--- src/rtl/alu_unit.sv ---
// ============================================================================
// Module   : alu_unit
// Purpose  : Multi-cycle ALU (add/sub/shift-add mult/lshift) with zero flag.
//            Optional ovf flag output enabled by macro ALU_OVF_FLAG_EN.
// Revision : 1.0 - initial release
// ============================================================================
`default_nettype none

module alu_unit #(
    parameter int WIDTH = 16
) (
    input  logic             clk,
    input  logic             rst,
    input  logic             start,
    input  logic [2:0]       alu_op,
    input  logic [WIDTH-1:0] ac_in,
    input  logic [WIDTH-1:0] r_in,
    output logic [WIDTH-1:0] result,
    output logic             z,
`ifdef ALU_OVF_FLAG_EN
    output logic             ovf,
`endif
    output logic             busy,
    output logic             done
);

    localparam int CW = (WIDTH > 1) ? $clog2(WIDTH) : 1;
    localparam logic [CW-1:0] c_LAST    = CW'(WIDTH - 1);
    localparam logic [2:0]    c_OP_ADD  = 3'd1;
    localparam logic [2:0]    c_OP_SUB  = 3'd2;
    localparam logic [2:0]    c_OP_MUL  = 3'd3;
    localparam logic [2:0]    c_OP_LSH  = 3'd4;

    typedef enum logic [1:0] {
        S_IDLE = 2'd0,
        S_EXEC = 2'd1,
        S_MUL  = 2'd2,
        S_DONE = 2'd3
    } state_t;

    state_t             r_state;
    logic [2:0]         r_op;
    logic [2*WIDTH-1:0] r_a;
    logic [WIDTH-1:0]   r_b;
    logic [2*WIDTH-1:0] r_acc;
    logic [CW-1:0]      r_cnt;
    logic [WIDTH-1:0]   r_result;
    logic               r_z;
    logic               r_busy;
    logic               r_done;
`ifdef ALU_OVF_FLAG_EN
    logic               r_ovf;
    logic               w_ovf;
`endif
    logic               w_upd;
    logic [WIDTH-1:0]   w_res;

    // Final result of the captured op; a multiply finishes here from r_acc.
    always_comb begin
        w_upd = 1'b0;
        w_res = r_result;
`ifdef ALU_OVF_FLAG_EN
        w_ovf = r_ovf;
`endif
        case (r_op)
            c_OP_ADD: begin
                w_upd = 1'b1;
`ifdef ALU_OVF_FLAG_EN
                {w_ovf, w_res} = {1'b0, r_a[WIDTH-1:0]} + {1'b0, r_b};
`else
                w_res = r_a[WIDTH-1:0] + r_b;
`endif
            end
            c_OP_SUB: begin
                w_upd = 1'b1;
`ifdef ALU_OVF_FLAG_EN
                {w_ovf, w_res} = {1'b0, r_a[WIDTH-1:0]} - {1'b0, r_b};
`else
                w_res = r_a[WIDTH-1:0] - r_b;
`endif
            end
            c_OP_MUL: begin
                w_upd = 1'b1;
                w_res = r_acc[WIDTH-1:0];
`ifdef ALU_OVF_FLAG_EN
                w_ovf = |r_acc[2*WIDTH-1:WIDTH];
`endif
            end
            c_OP_LSH: begin
                w_upd = 1'b1;
                w_res = {r_a[WIDTH-2:0], 1'b0};
`ifdef ALU_OVF_FLAG_EN
                w_ovf = r_a[WIDTH-1];
`endif
            end
            default: begin
                w_upd = 1'b0;
            end
        endcase
    end

    always_ff @(posedge clk) begin
        if (rst) begin
            r_state  <= S_IDLE;
            r_op     <= 3'd0;
            r_a      <= '0;
            r_b      <= '0;
            r_acc    <= '0;
            r_cnt    <= '0;
            r_result <= '0;
            r_z      <= 1'b1;
            r_busy   <= 1'b0;
            r_done   <= 1'b0;
`ifdef ALU_OVF_FLAG_EN
            r_ovf    <= 1'b0;
`endif
        end else begin
            case (r_state)
                S_IDLE: begin
                    r_done <= 1'b0;
                    if (start) begin
                        r_op    <= alu_op;
                        r_a     <= {{WIDTH{1'b0}}, ac_in};
                        r_b     <= r_in;
                        r_acc   <= '0;
                        r_cnt   <= '0;
                        r_busy  <= 1'b1;
                        r_state <= (alu_op == c_OP_MUL) ? S_MUL : S_EXEC;
                    end
                end
                S_MUL: begin
                    // One multiplier bit per cycle, multiplicand shifted up.
                    if (r_b[0]) begin
                        r_acc <= r_acc + r_a;
                    end
                    r_a <= r_a << 1;
                    r_b <= r_b >> 1;
                    if (r_cnt == c_LAST) begin
                        r_cnt   <= '0;
                        r_state <= S_EXEC;
                    end else begin
                        r_cnt <= r_cnt + 1'b1;
                    end
                end
                S_EXEC: begin
                    if (w_upd) begin
                        r_result <= w_res;
                        r_z      <= (w_res == '0);
`ifdef ALU_OVF_FLAG_EN
                        r_ovf    <= w_ovf;
`endif
                    end
                    r_done  <= 1'b1;
                    r_state <= S_DONE;
                end
                S_DONE: begin
                    r_done  <= 1'b0;
                    r_busy  <= 1'b0;
                    r_state <= S_IDLE;
                end
                default: begin
                    r_done  <= 1'b0;
                    r_busy  <= 1'b0;
                    r_state <= S_IDLE;
                end
            endcase
        end
    end

    assign result = r_result;
    assign z      = r_z;
    assign busy   = r_busy;
    assign done   = r_done;
`ifdef ALU_OVF_FLAG_EN
    assign ovf    = r_ovf;
`endif

endmodule

`default_nettype wire

--- config.mk ---
export PLATFORM = ihp-sg13g2
export DESIGN_NAME = alu_unit
export DESIGN_NICKNAME = d
export VERILOG_FILES = /design/src/rtl/alu_unit.sv
export SDC_FILE = /design/constraint.sdc
export NUM_CORES = 1
export LEC_CHECK = 0
export BUFFER_PORTS_ARGS = -buffer_cell sg13g2_buf_2
export CORE_MARGIN = 25
export CORE_UTILIZATION = 60
export CTS_BUF_LIST = sg13g2_buf_8
export DETAILED_ROUTE_END_ITERATION = 10
export GPL_TIMING_DRIVEN = 0
export PLACE_DENSITY = 0.89
export SYNTH_ARGS = -nofsm -noshare
export SYNTH_HDL_FRONTEND = slang
export SYNTH_SLANG_ARGS = --single-unit
--- constraint.sdc ---
create_clock -name clk -period 3.1 [get_ports clk]
set_clock_uncertainty 0.2 [all_clocks]
set_input_delay 0.31 -clock clk [delete_from_list [all_inputs] [get_ports clk]]
set_output_delay 0.31 -clock clk [all_outputs]
set_load 0.1 [all_outputs]
**Word level (Yosys, flattened, before mapping)**

Index checks and enable logic that the tools add are counted.

- Flip-flop bits (word level): 108
- Bits in latches: 0
- Bits in writable memories: 0
- ROM bits: 0
- Bits of input ports: 38
- Output and inout bits: 19
- Word-level logic and storage cells: 58
- Memories: 0

- $add $sub $neg: 4
- Multipliers: 0
- Div/mod/pow operators: 0
- $lt $le $gt $ge: 0
- Equal/unequal tests: 12
- Shifts and indexed selects: 0
- Multiplexer cells: 19
- Bitwise gates (word level): 0
- Reductions and logical operators: 13

Operators by type and width:

| kind | count |
|---|---|
| $pmux 32 s2 | 2 |
| $mux 32 | 3 |
| $pmux 16 s4 | 1 |
| $add 32x32->32 | 1 |
| $pmux 16 s2 | 1 |
| $add 16x16->16 | 1 |
| $logic_not 16->1 | 1 |
| $mux 16 | 1 |
| $sub 16x16->16 | 1 |
| $reduce_and 2->1 | 5 |
| $eq 3x2->1 const B | 3 |
| $mux 4 | 2 |
| $pmux 2 s4 | 1 |
| $pmux 4 s2 | 1 |
| $mux 2 | 3 |
| $ne 2x2->1 const B | 3 |
| $reduce_bool 2->1 | 3 |
| $add 4x1->4 const B | 1 |
| $eq 2x2->1 const B | 2 |
| $eq 4x4->1 const B | 1 |
| $pmux 1 s2 | 2 |
| $reduce_or 4->1 | 1 |
| $eq 3x1->1 const B | 1 |
| $eq 3x3->1 const B | 1 |
| other kinds (5) | 6 |

**Depth between registers and ports, before layout**

Gate-level depths: netlist (run 1).

- Word-level depth: 4
- Depth in mapped cells: 17
- Mapped depth without buffers: 12

**Least setup slack after synthesis (run 1)**

No wires, ideal clock.

- Path type: reg-to-reg
- Start: register r_op[2]
- End: register r_z (netlist: z)
- Setup time: 129 ps
- Arrival time: 1956 ps
- Data required time: 2771 ps
- Slack: 815 ps
- Stages on the path, launching flop included: 16
- Buffers on the path: 3
- Clock period less this slack: 2285 ps
- Cells stage by stage: dfrbpq_1 -> buf_8 -> nand2b_2 -> buf_8 -> nor2_2 -> buf_2 -> nor4_1 -> or4_1 -> nor4_2 -> nand3_1 -> a221oi_1 -> or3_1 -> nand4_1 -> nor3_2 -> nand4_1 -> o21ai_1

- Cells in the longest elaborated chain, start to end: 4
- Elaborated cells on any way between the ends: 9
- Classes of those cells: eq/ne (4); mux (2); reduce/logical (3)

RTL lines:

| item | RTL line | text |
|---|---|---|
| start, declared | 42 | `logic [2:0] r_op;` |
| start signal, assigned | 122 | `r_op <= alu_op;` |
| parallel branches: the longest is 4 deep, another holds $pmux 16 s4 | - |  |
| end signal, assigned | 148 | `r_z <= (w_res == '0);` |
| end, declared | 48 | `logic r_z;` |

Several ways; the timed one is not identified.
A chain may end at the register's enable or synchronous reset.

**Worst setup path in the final report (run 1)**

- Start: register r_op[1]
- End: register r_z (netlist: z)

Same word-level chain as after synthesis.

==> flow_metrics.tcl, run 1 <==
set metrics [dict create \
    antenna_found_initial 0 \
    finalPower_mw 3.164 \
    max_cap_viol_count 0 \
    holdWs_ns 0.05791 \
    layout_common_cells "buf_1, nor2_1, a21oi_1, nand2_1" \
    synth.distinct_cells 36 \
    cts_tree "built" \
    max_stage_delay_ns 0.23 \
    seq_area_frac_synth_pct 29.38 \
    cp_cell_sequence "buf_8 > buf_4 > nand2b_2 > buf_8 > buf_2 > nor2_2 > buf_2 > buf_4 > nor4_1 > or4_1 > nor4_2 > buf_1 > nand2_1 > nor3_1 > xnor2_1 > a21o_1 > nor4_2 > nand4_1 > o21ai_1" \
    gr-total-overflow 0 \
    syn_area_per_cell_um2 12.50 \
    final_common_cell "buf_1" \
    fillers 1092 \
    multi_input_area_um2 7695 \
    worst_path_max_delay_cell "nor4_2" \
    failed_checks "fanout limit" \
    tap_cells 0 \
    setup_viol 0 \
    path_buf_inv 7 \
    dieHeight_um 195.3 \
    htreeDepth 4 \
    synth-simple-area-share_pct 31.07 \
    grt_pass1_vias 7376 \
    routed_wl_mm 33.01 \
    critPathLaunchType "register" \
    synth_xor_area_share_pct 5.269 \
    status "finished with violations" \
    clkLatencyLatePin_ns 0.23 \
    drv_fanout 1 \
    root_buffer "buf_8" \
    synth-main-ff-cell "dfrbpq_1" \
    die_w_um 195.3 \
    floorplan.initialDensity_pct 61.07 \
    dp_worst_setup_slack_ns -0.07058 \
    ys_top_cells_by_area "dfrbpq_1, a21oi_1, nor2_1, nand2_1, o21ai_1" \
    drc 0 \
    worstPathRequired_ns 2.99 \
    grt_max_degree 17 \
    yosysTopAreaCell "dfrbpq_1" \
    netlist.area_leader.share_pct 29.38 \
    syn_to_final_growth_pct 16.59 \
    fmax_mhz 342.1 \
    timing.final.crit_share_pct 94.29 \
    synth_comb_area_leader "simple AND/OR/NAND/NOR gates" \
    numPortBuffers 55 \
    seq_area_um2 3723 \
    clkTransAtPathRegs_ns 0.03 \
    antenna_cells 0 \
    dr.pass1.iters 5 \
    syn-cell-area_um2 12670 \
    dp_hpwl_mm 26.49 \
    drt_iter0_drc 792 \
    drive_above_1_share_pct 9.703 \
    io_pins 57 \
    cts_sinks 76 \
    grt_pass1_wl_mm 50.03 \
    ant_nets 0 \
    synth_compound_area_share_pct 21.99 \
    core.rowCount 38 \
    critPathKind "reg2reg" \
    hold_path.class "in2reg" \
    place.gp.congestion 0.5123 \
    end_kind "register" \
    slew_violations 0 \
    worstMarginPinSlew_ns 0.3796 \
    crit_family "simple AND/OR/NAND/NOR gates" \
    cts_buffers 17 \
    muxShareOfSynthArea_pct 2.291 \
    syn_inst 1014 \
    final.min_clock_period_ns 2.923 \
    p_per_area_nw_per_um2 214.1 \
    finalCoreUtilization_pct 71.20 \
    crit_fanout 8 \
    vias_per_cell 6.536 \
    yosys_register_bits 76 \
    maxSlewHeadroom_pct 84.86 \
    p_leak_nw 437.7 \
    ir_drop_mv 4.039 \
    vias 8150 \
    cts_buffer_depth 2 \
    grt_usage_pct 11.25 \
    arrival_ns 2.82 \
    yosys_warnings 1 \
    coreArea_um2 20750 \
    fin_ws_ns 0.1771 \
    wl_per_cell_um 26.47 \
    nets 1283 \
    die-area_um2 38160 \
    hold_viol_final 0 \
]
[cells by family (layout without fill, tap and decap cells)]
group | Yosys count | count (layout)
multiplexers | 16 | 16
XOR/XNOR | 46 | 46
buffers and inverters | 151 | 309
other | 1 | 76
AO/OA/AOI/OAI | 278 | 278
flip-flops | 76 | 76
AND/OR/NAND/NOR | 446 | 446
[registers in the layout (all words and copies together), names as in the netlist, 2 cells and up]
register and cells:
r_a 16, r_acc 16, r_b 16, result 16
r_cnt 4, r_op 3, r_state 2
[worst min-delay path, cell delays in order]
cell and delay (ns):
buf_2 0.06, nand2_1 0.03, a21oi_1 0.05
[where the power goes]
group	total (mW)	switching, mW	internal, mW
Sequential	1.43	0.0294	1.41
Clock	0.687	0.284	0.403
Combinational	1.04	0.658	0.384
Total	3.16	0.972	2.19
[cell usage after synthesis (10+ instances only)]
library cell and n:
inv_1 38, nor3_1 39, mux2_1 16, nor4_1 19
nand2b_1 16, nor2_1 122, and2_1 19, xnor2_1 39
or4_1 10, nand4_1 13, a21oi_1 121, a22oi_1 46
nand3_1 33, buf_1 84, o21ai_1 71, a21o_1 19
nor2b_1 17, nand2_1 111, a221oi_1 19, dfrbpq_1 76
buf_2 11
[timing repair]
action	CTS	global route
resized for setup	1	9
pin swaps	1	8
hold buffers	0	0
setup endpoints to repair	2	4
setup buffers	1	8
[final timing paths]
| check | startpoint | end | slack, ns | depth (start not counted) |
|---|---|---|---|---|
| worst min register to register | done$_SDFFE_PP0P_ | done$_SDFFE_PP0P_ | 0.11 | 2 |
| worst max-delay path | r_op[1]$_SDFFE_PP0P_ | z$_SDFFE_PP1P_ | 0.18 | 19 |
| worst min-delay path | alu_op[1] | r_op[1]$_SDFFE_PP0P_ | 0.06 | 3 |
| worst max register to register | r_op[1]$_SDFFE_PP0P_ | z$_SDFFE_PP1P_ | 0.18 | 19 |
[metal layers]
metal	track usage, %	vias to the layer above	routed length (um)
Metal1	-	3957	-
Metal4	1.213	16	3636
Metal3	17.08	565	14110
Metal5	0	-	113
Metal2	28.03	3612	15150
[through the flow]
step	cell area [um2]	instances	TNS, ns
finish	14780	1247	0
global route	14780	1247	-0.02105
CTS	14670	1238	0
detailed placement	14240	1216	-0.08828
global placement	13720	1144	0
floorplan	13220	1089	0
[area by class of cell]
cell class / count / share of cell area (%)
inverter: 38 / 1.400
multi-input combinational: 786 / 52.08
sequential: 76 / 25.20
timing repair buffer: 137 / 7.613
tie: 76 / 3.733
buffer: 113 / 7.122
clock buffer: 17 / 2.714
clock inverter: 4 / 0.1473
Note: power is estimated with default switching activity, not from simulation.
==> run 2: changes to the inputs <==
- ABC_AREA: default -> 1
- PLACE_DENSITY: 0.89 -> 0.91
==> flow_metrics.tcl, run 2 <==
set metrics [dict create \
    netlist.area_leader.share_pct 39.30 \
    syn_inst 753 \
    antenna_cells 0 \
    max_stage_delay_ns 0.42 \
    cts_sinks 76 \
    yosysMostFrequentCell "nand2_1" \
    tap_cells 0 \
    floorplan.initialDensity_pct 62.76 \
    r2r_start "r_op[2]$_SDFFE_PP0P_" \
    layout.cells.non_filler 933 \
    seq_area_frac_synth_pct 39.30 \
    worstMarginPinSlew_ns 0.5379 \
    worstPathRequired_ns 3.01 \
    synth_comb_area_leader "simple AND/OR/NAND/NOR gates" \
    gr-total-overflow 0 \
    place.gp.congestion 0.5206 \
    p_per_area_nw_per_um2 335.7 \
    grt_max_degree 17 \
    worstSetupStartpoint "r_op[2]$_SDFFE_PP0P_" \
    timing.final.crit_share_pct 90.08 \
    end_kind "register" \
    vias_per_cell 6.308 \
    arrival_ns 2.70 \
    cts_buffer_depth 2 \
    cts_setup_buffers 0 \
    worst_path_max_delay_cell "nor3_1" \
    cp_cell_sequence "inv_4 > nor3_1 > inv_1 > nand2_1 > inv_1 > buf_1 > buf_1 > a221oi_1 > nand2_1 > nor3_1 > nand2_1 > nor2_1 > nand2_1 > nor2_1 > nand2_1 > nor2_1 > nand2_1 > nor2_2 > nand2_2 > nand2_2" \
    syn-cell-area_um2 9475 \
    tns_ns 0 \
    final_common_cell "nand2_1" \
    drt_iter0_drc 571 \
    max_cap_viol_count 0 \
    numPortBuffers 55 \
    synthTopCellsByCount "nand2_1, o21ai_1, a21oi_1" \
    synth_xor_area_share_pct 3.370 \
    cts_hold_buf 0 \
    syn_area_per_cell_um2 12.58 \
    failed_checks "fanout limit" \
    slew_violations 0 \
    status "finished with violations" \
    final.min_clock_period_ns 2.792 \
    dp_hpwl_mm 19.14 \
    ir_drop_mv 7.307 \
    rsz0062_at_grt "false" \
    drc 0 \
    cts_buffers 17 \
    antenna_found_initial 0 \
    setup_viol 0 \
    finalPower_mw 3.744 \
    synth-simple-area-share_pct 27.67 \
    drv_fanout 1 \
    hold_start "alu_op[1]" \
    routed_wl_mm 23.52 \
    placed_cells 912 \
    grt_usage_pct 10.37 \
    ant_nets 0 \
    clkTransAtPathRegs_ns 0.03 \
    grt_pass1_wl_mm 36.90 \
    synth_compound_area_share_pct 22.23 \
    grt_pass1_vias 5510 \
    yosysTopAreaCell "dfrbpq_1" \
    fmax_mhz 358.1 \
    core.rowCount 32 \
    cpMostUsedCell "nand2_1" \
    critPathLaunchType "register" \
    dr.pass1.iters 5 \
    nets 969 \
    cts_tree "built" \
    vias 5885 \
    crit_fanout 8 \
    io_pins 57 \
    layout_common_cells "nand2_1, o21ai_1, a21oi_1, inv_1" \
    yosys_warnings 1 \
    die-area_um2 30860 \
    syn_to_final_growth_pct 17.69 \
    critPathKind "reg2reg" \
    wl_per_cell_um 25.20 \
    p_leak_nw 305.0 \
    htreeDepth 4 \
    ys_top_cells_by_area "dfrbpq_1, nand2_1, o21ai_1, a21oi_1, nor2_1" \
    clkLatencyLatePin_ns 0.23 \
    coreArea_um2 15100 \
    synth-main-ff-cell "dfrbpq_1" \
    cts_resized 0 \
    dieHeight_um 175.7 \
    root_buffer "buf_8" \
    hold_path.class "in2reg" \
    muxShareOfSynthArea_pct 0 \
    drive_above_1_share_pct 11.15 \
    synth.distinct_cells 30 \
    maxSlewHeadroom_pct 78.55 \
    yosys_register_bits 76 \
    die_w_um 175.7 \
    hold_viol_final 0 \
]
## run 2: path summary, 6_finish.rpt
check                     endpoint  slack [ns]  cells after the start
max                 z$_SDFFE_PP1P_        0.31                     20
min           r_op[1]$_SDFFE_PP0P_        0.06                      3
max reg2reg         z$_SDFFE_PP1P_        0.31                     20
min reg2reg  r_cnt[2]$_SDFFE_PP0P_        0.10                      2
## run 2: where the power goes
group | switching [mW] | internal, mW
combinational | 0.994 | 0.451
sequential | 0.0876 | 1.54
clock | 0.273 | 0.403
total | 1.35 | 2.39
## run 2: final cells by class
class	instances	area [um2]
inverters	79	446.3
multi-input cells	565	5048
repair buffers	84	709.4
flip-flops and latches	76	3723
plain buffers	32	250.4
tie cells	76	551.6
clock inverters	4	21.77
fillers	724	3945
clock buffers	17	401.0
## run 2: cells by family (layout without fill, tap and decap cells)
kind of cell / Yosys count / after routing
compound gates: 221 / 221
xor+xnor: 22 / 22
buf+inv: 111 / 216
flops: 76 / 76
other cells: 1 / 76
simple gates: 322 / 322
## run 2: routing by layer
layer	vias up	GRT usage, %	wire length (um)
Metal5	-	0	35
Metal4	6	1.068	2517
Metal3	421	15.45	9849
Metal2	2619	26.32	11110
Metal1	2839	-	-
## run 2: critical path, delay by kind of cell (launching register included)
family	cells	cell delay, ns
flip-flops	1	0.24
buffers and inverters	5	0.59
AND/OR/NAND/NOR	14	1.46
AO/OA/AOI/OAI	1	0.18
## run 2: metrics by stage
stage	util, %	hold slack, ns	setup slack (ns)	cell area [um2]
floorplan	-	0.07008	0.8535	10020
global placement	69.68	0.07862	0.4522	10520
detailed placement	71.07	0.09467	0.3574	10730
CTS	73.87	0.04210	0.3372	11150
global route	73.87	0.04614	0.07164	11150
finish	73.87	0.05660	0.3076	11150
==> run 3: changes to the inputs <==
- CORE_UTILIZATION: 60 -> 30
- PLACE_DENSITY: 0.91 -> 0.55
==> flow_metrics.tcl, run 3 (synthesis gave the netlist of run 2 again) <==
set metrics [dict create \
    drv_fanout 1 \
    drive_above_1_share_pct 11.25 \
    grt_pass1_vias 5228 \
    tns_ns 0 \
    p_per_area_nw_per_um2 334.3 \
    worst_path_max_delay_cell "dfrbpq_1" \
    setup_viol 0 \
    nets 969 \
    fmax_mhz 368.7 \
    grt_pass1_wl_mm 36.26 \
    clkTransAtPathRegs_ns 0.03 \
    cts_tree "built" \
    tap_cells 0 \
    grt_use_metal2_pct 14.57 \
    metal4_usage_pct 0.07627 \
    die_w_um 227.7 \
    hold_start "alu_op[1]" \
    hold_path.class "in2reg" \
    arrival_ns 2.63 \
    syn_to_final_growth_pct 17.77 \
    finalPower_mw 3.730 \
    cts_buffer_depth 2 \
    drc 0 \
    crit_fanout 8 \
    dp_hpwl_mm 20.22 \
    htreeDepth 4 \
    gr-total-overflow 0 \
    ir_drop_mv 7.515 \
    cts_hold_buf 0 \
    holdPathEnd "r_op[1]$_SDFFE_PP0P_" \
    critPathKind "reg2reg" \
    vias 5344 \
    die-area_um2 51850 \
    p_leak_nw 1251 \
    numPortBuffers 55 \
    core.rowCount 46 \
    cts_buffers 17 \
    cp_cell_sequence "inv_4 > nand3_1 > buf_8 > nand3_1 > nand3_1 > a21oi_2 > o21ai_1 > nand2_2 > nand3_1 > nand3_1 > nor2b_1 > a21oi_1 > nand3b_1 > nor3_1 > nand2_1 > nor2_1 > nand2_1 > nor2_1 > nand2_1 > nor2_1 > nand2_1 > nor2_2 > nand2_2 > nand2_2" \
    final.min_clock_period_ns 2.712 \
    antenna_cells 0 \
    r2r_cells 24 \
    critPathLaunchType "register" \
    worstSetupStartpoint "r_op[2]$_SDFFE_PP0P_" \
    failed_checks "fanout limit" \
    grt_usage_pct 6.380 \
    drt_iter0_drc 252 \
    cts_sinks 76 \
    maxSlewHeadroom_pct 76.32 \
    place.gp.congestion 0.4885 \
    ant_nets 0 \
    placed_area_um2 10730 \
    max_stage_delay_ns 0.25 \
    io_pins 57 \
    max_cap_viol_count 0 \
    fin_area_um2 11160 \
    antenna_found_initial 0 \
    slew_violations 0 \
    cpMostUsedCell "nand3_1" \
    grt_max_degree 17 \
    hold_depth 3 \
    routed_wl_mm 24.32 \
    status "finished with violations" \
    end_kind "register" \
    worstPathRequired_ns 3.02 \
    layout_common_cells "nand2_1, o21ai_1, a21oi_1, inv_1" \
    dieHeight_um 227.7 \
    reg2reg_slack_ns 0.39 \
    grt_busiest_layer "Metal2" \
    worstReg2RegEnd "z$_SDFFE_PP1P_" \
    vias_per_cell 5.728 \
    dr.pass1.iters 4 \
    wl_per_cell_um 26.06 \
    coreArea_um2 30800 \
    worstMarginPinSlew_ns 0.5938 \
    floorplan.initialDensity_pct 30.76 \
    hold_viol_final 0 \
    metal3_usage_pct 11.19 \
    r2r_start "r_op[2]$_SDFFE_PP0P_" \
    clkLatencyLatePin_ns 0.24 \
    final_common_cell "nand2_1" \
    timing.final.crit_share_pct 87.48 \
    rsz0062_at_grt "false" \
    root_buffer "buf_8" \
]
## run 3: timing repair
item	CTS	global route
gates resized for setup	0	1
setup endpoints to repair	0	1
endpoints found under the hold margin	0	0
setup buffers	0	0
## run 3: report_power, final
group | total (mW) | internal, mW | switching [mW]
registers | 1.62 | 1.53 | 0.0858
logic | 1.42 | 0.451 | 0.972
clock network | 0.686 | 0.403 | 0.282
## run 3: worst max path at each step
stage | cells after the start | endpoint | slack, ns
6_report | 24 | z$_SDFFE_PP1P_ | 0.39
5_1_grt | 24 | z$_SDFFE_PP1P_ | 0.16
4_1_cts | 21 | z$_SDFFE_PP1P_ | 0.26
3_5_place_dp | 21 | z$_SDFFE_PP1P_ | 0.27
3_3_place_gp | 21 | z$_SDFFE_PP1P_ | 0.27
2_1_floorplan | 26 | z$_SDFFE_PP1P_ | 0.85
## run 3: through the flow
step / worst slack [ns] / util [%] / std cells / hold WS, ns
finish: 0.3880 / 36.23 / 933 / 0.04689
global route: 0.1570 / 36.23 / 933 / 0.02830
CTS: 0.2589 / 36.21 / 933 / 0.03204
detailed placement: 0.2695 / 34.84 / 912 / 0.08564
global placement: 0.2709 / 34.15 / 883 / 0.08093
floorplan: 0.8535 / - / 828 / 0.07008
## run 3: layer usage
metal	wire length, um	vias up
Metal1	-	2830
Metal2	12150	2394
Metal3	11530	116
Metal4	601	4
Metal5	28	-
## run 3: layout make-up
type                            instances  area, um2
Buffer                                 32      250.4
Clock buffer                           17      401.0
Clock inverter                          4      21.77
Fill cell                            2118      19640
Inverter                               79      446.3
Multi-Input combinational cell        565       5055
Sequential cell                        76       3723
Tie cell                               76      551.6
Timing Repair Buffer                   84      709.4
## run 3: critical path: cells and delay by family, from the launching register on
kind	cells	cell delay (ns)
compound gates	3	0.38
buf+inv	2	0.15
simple gates	19	1.62
flops	1	0.25
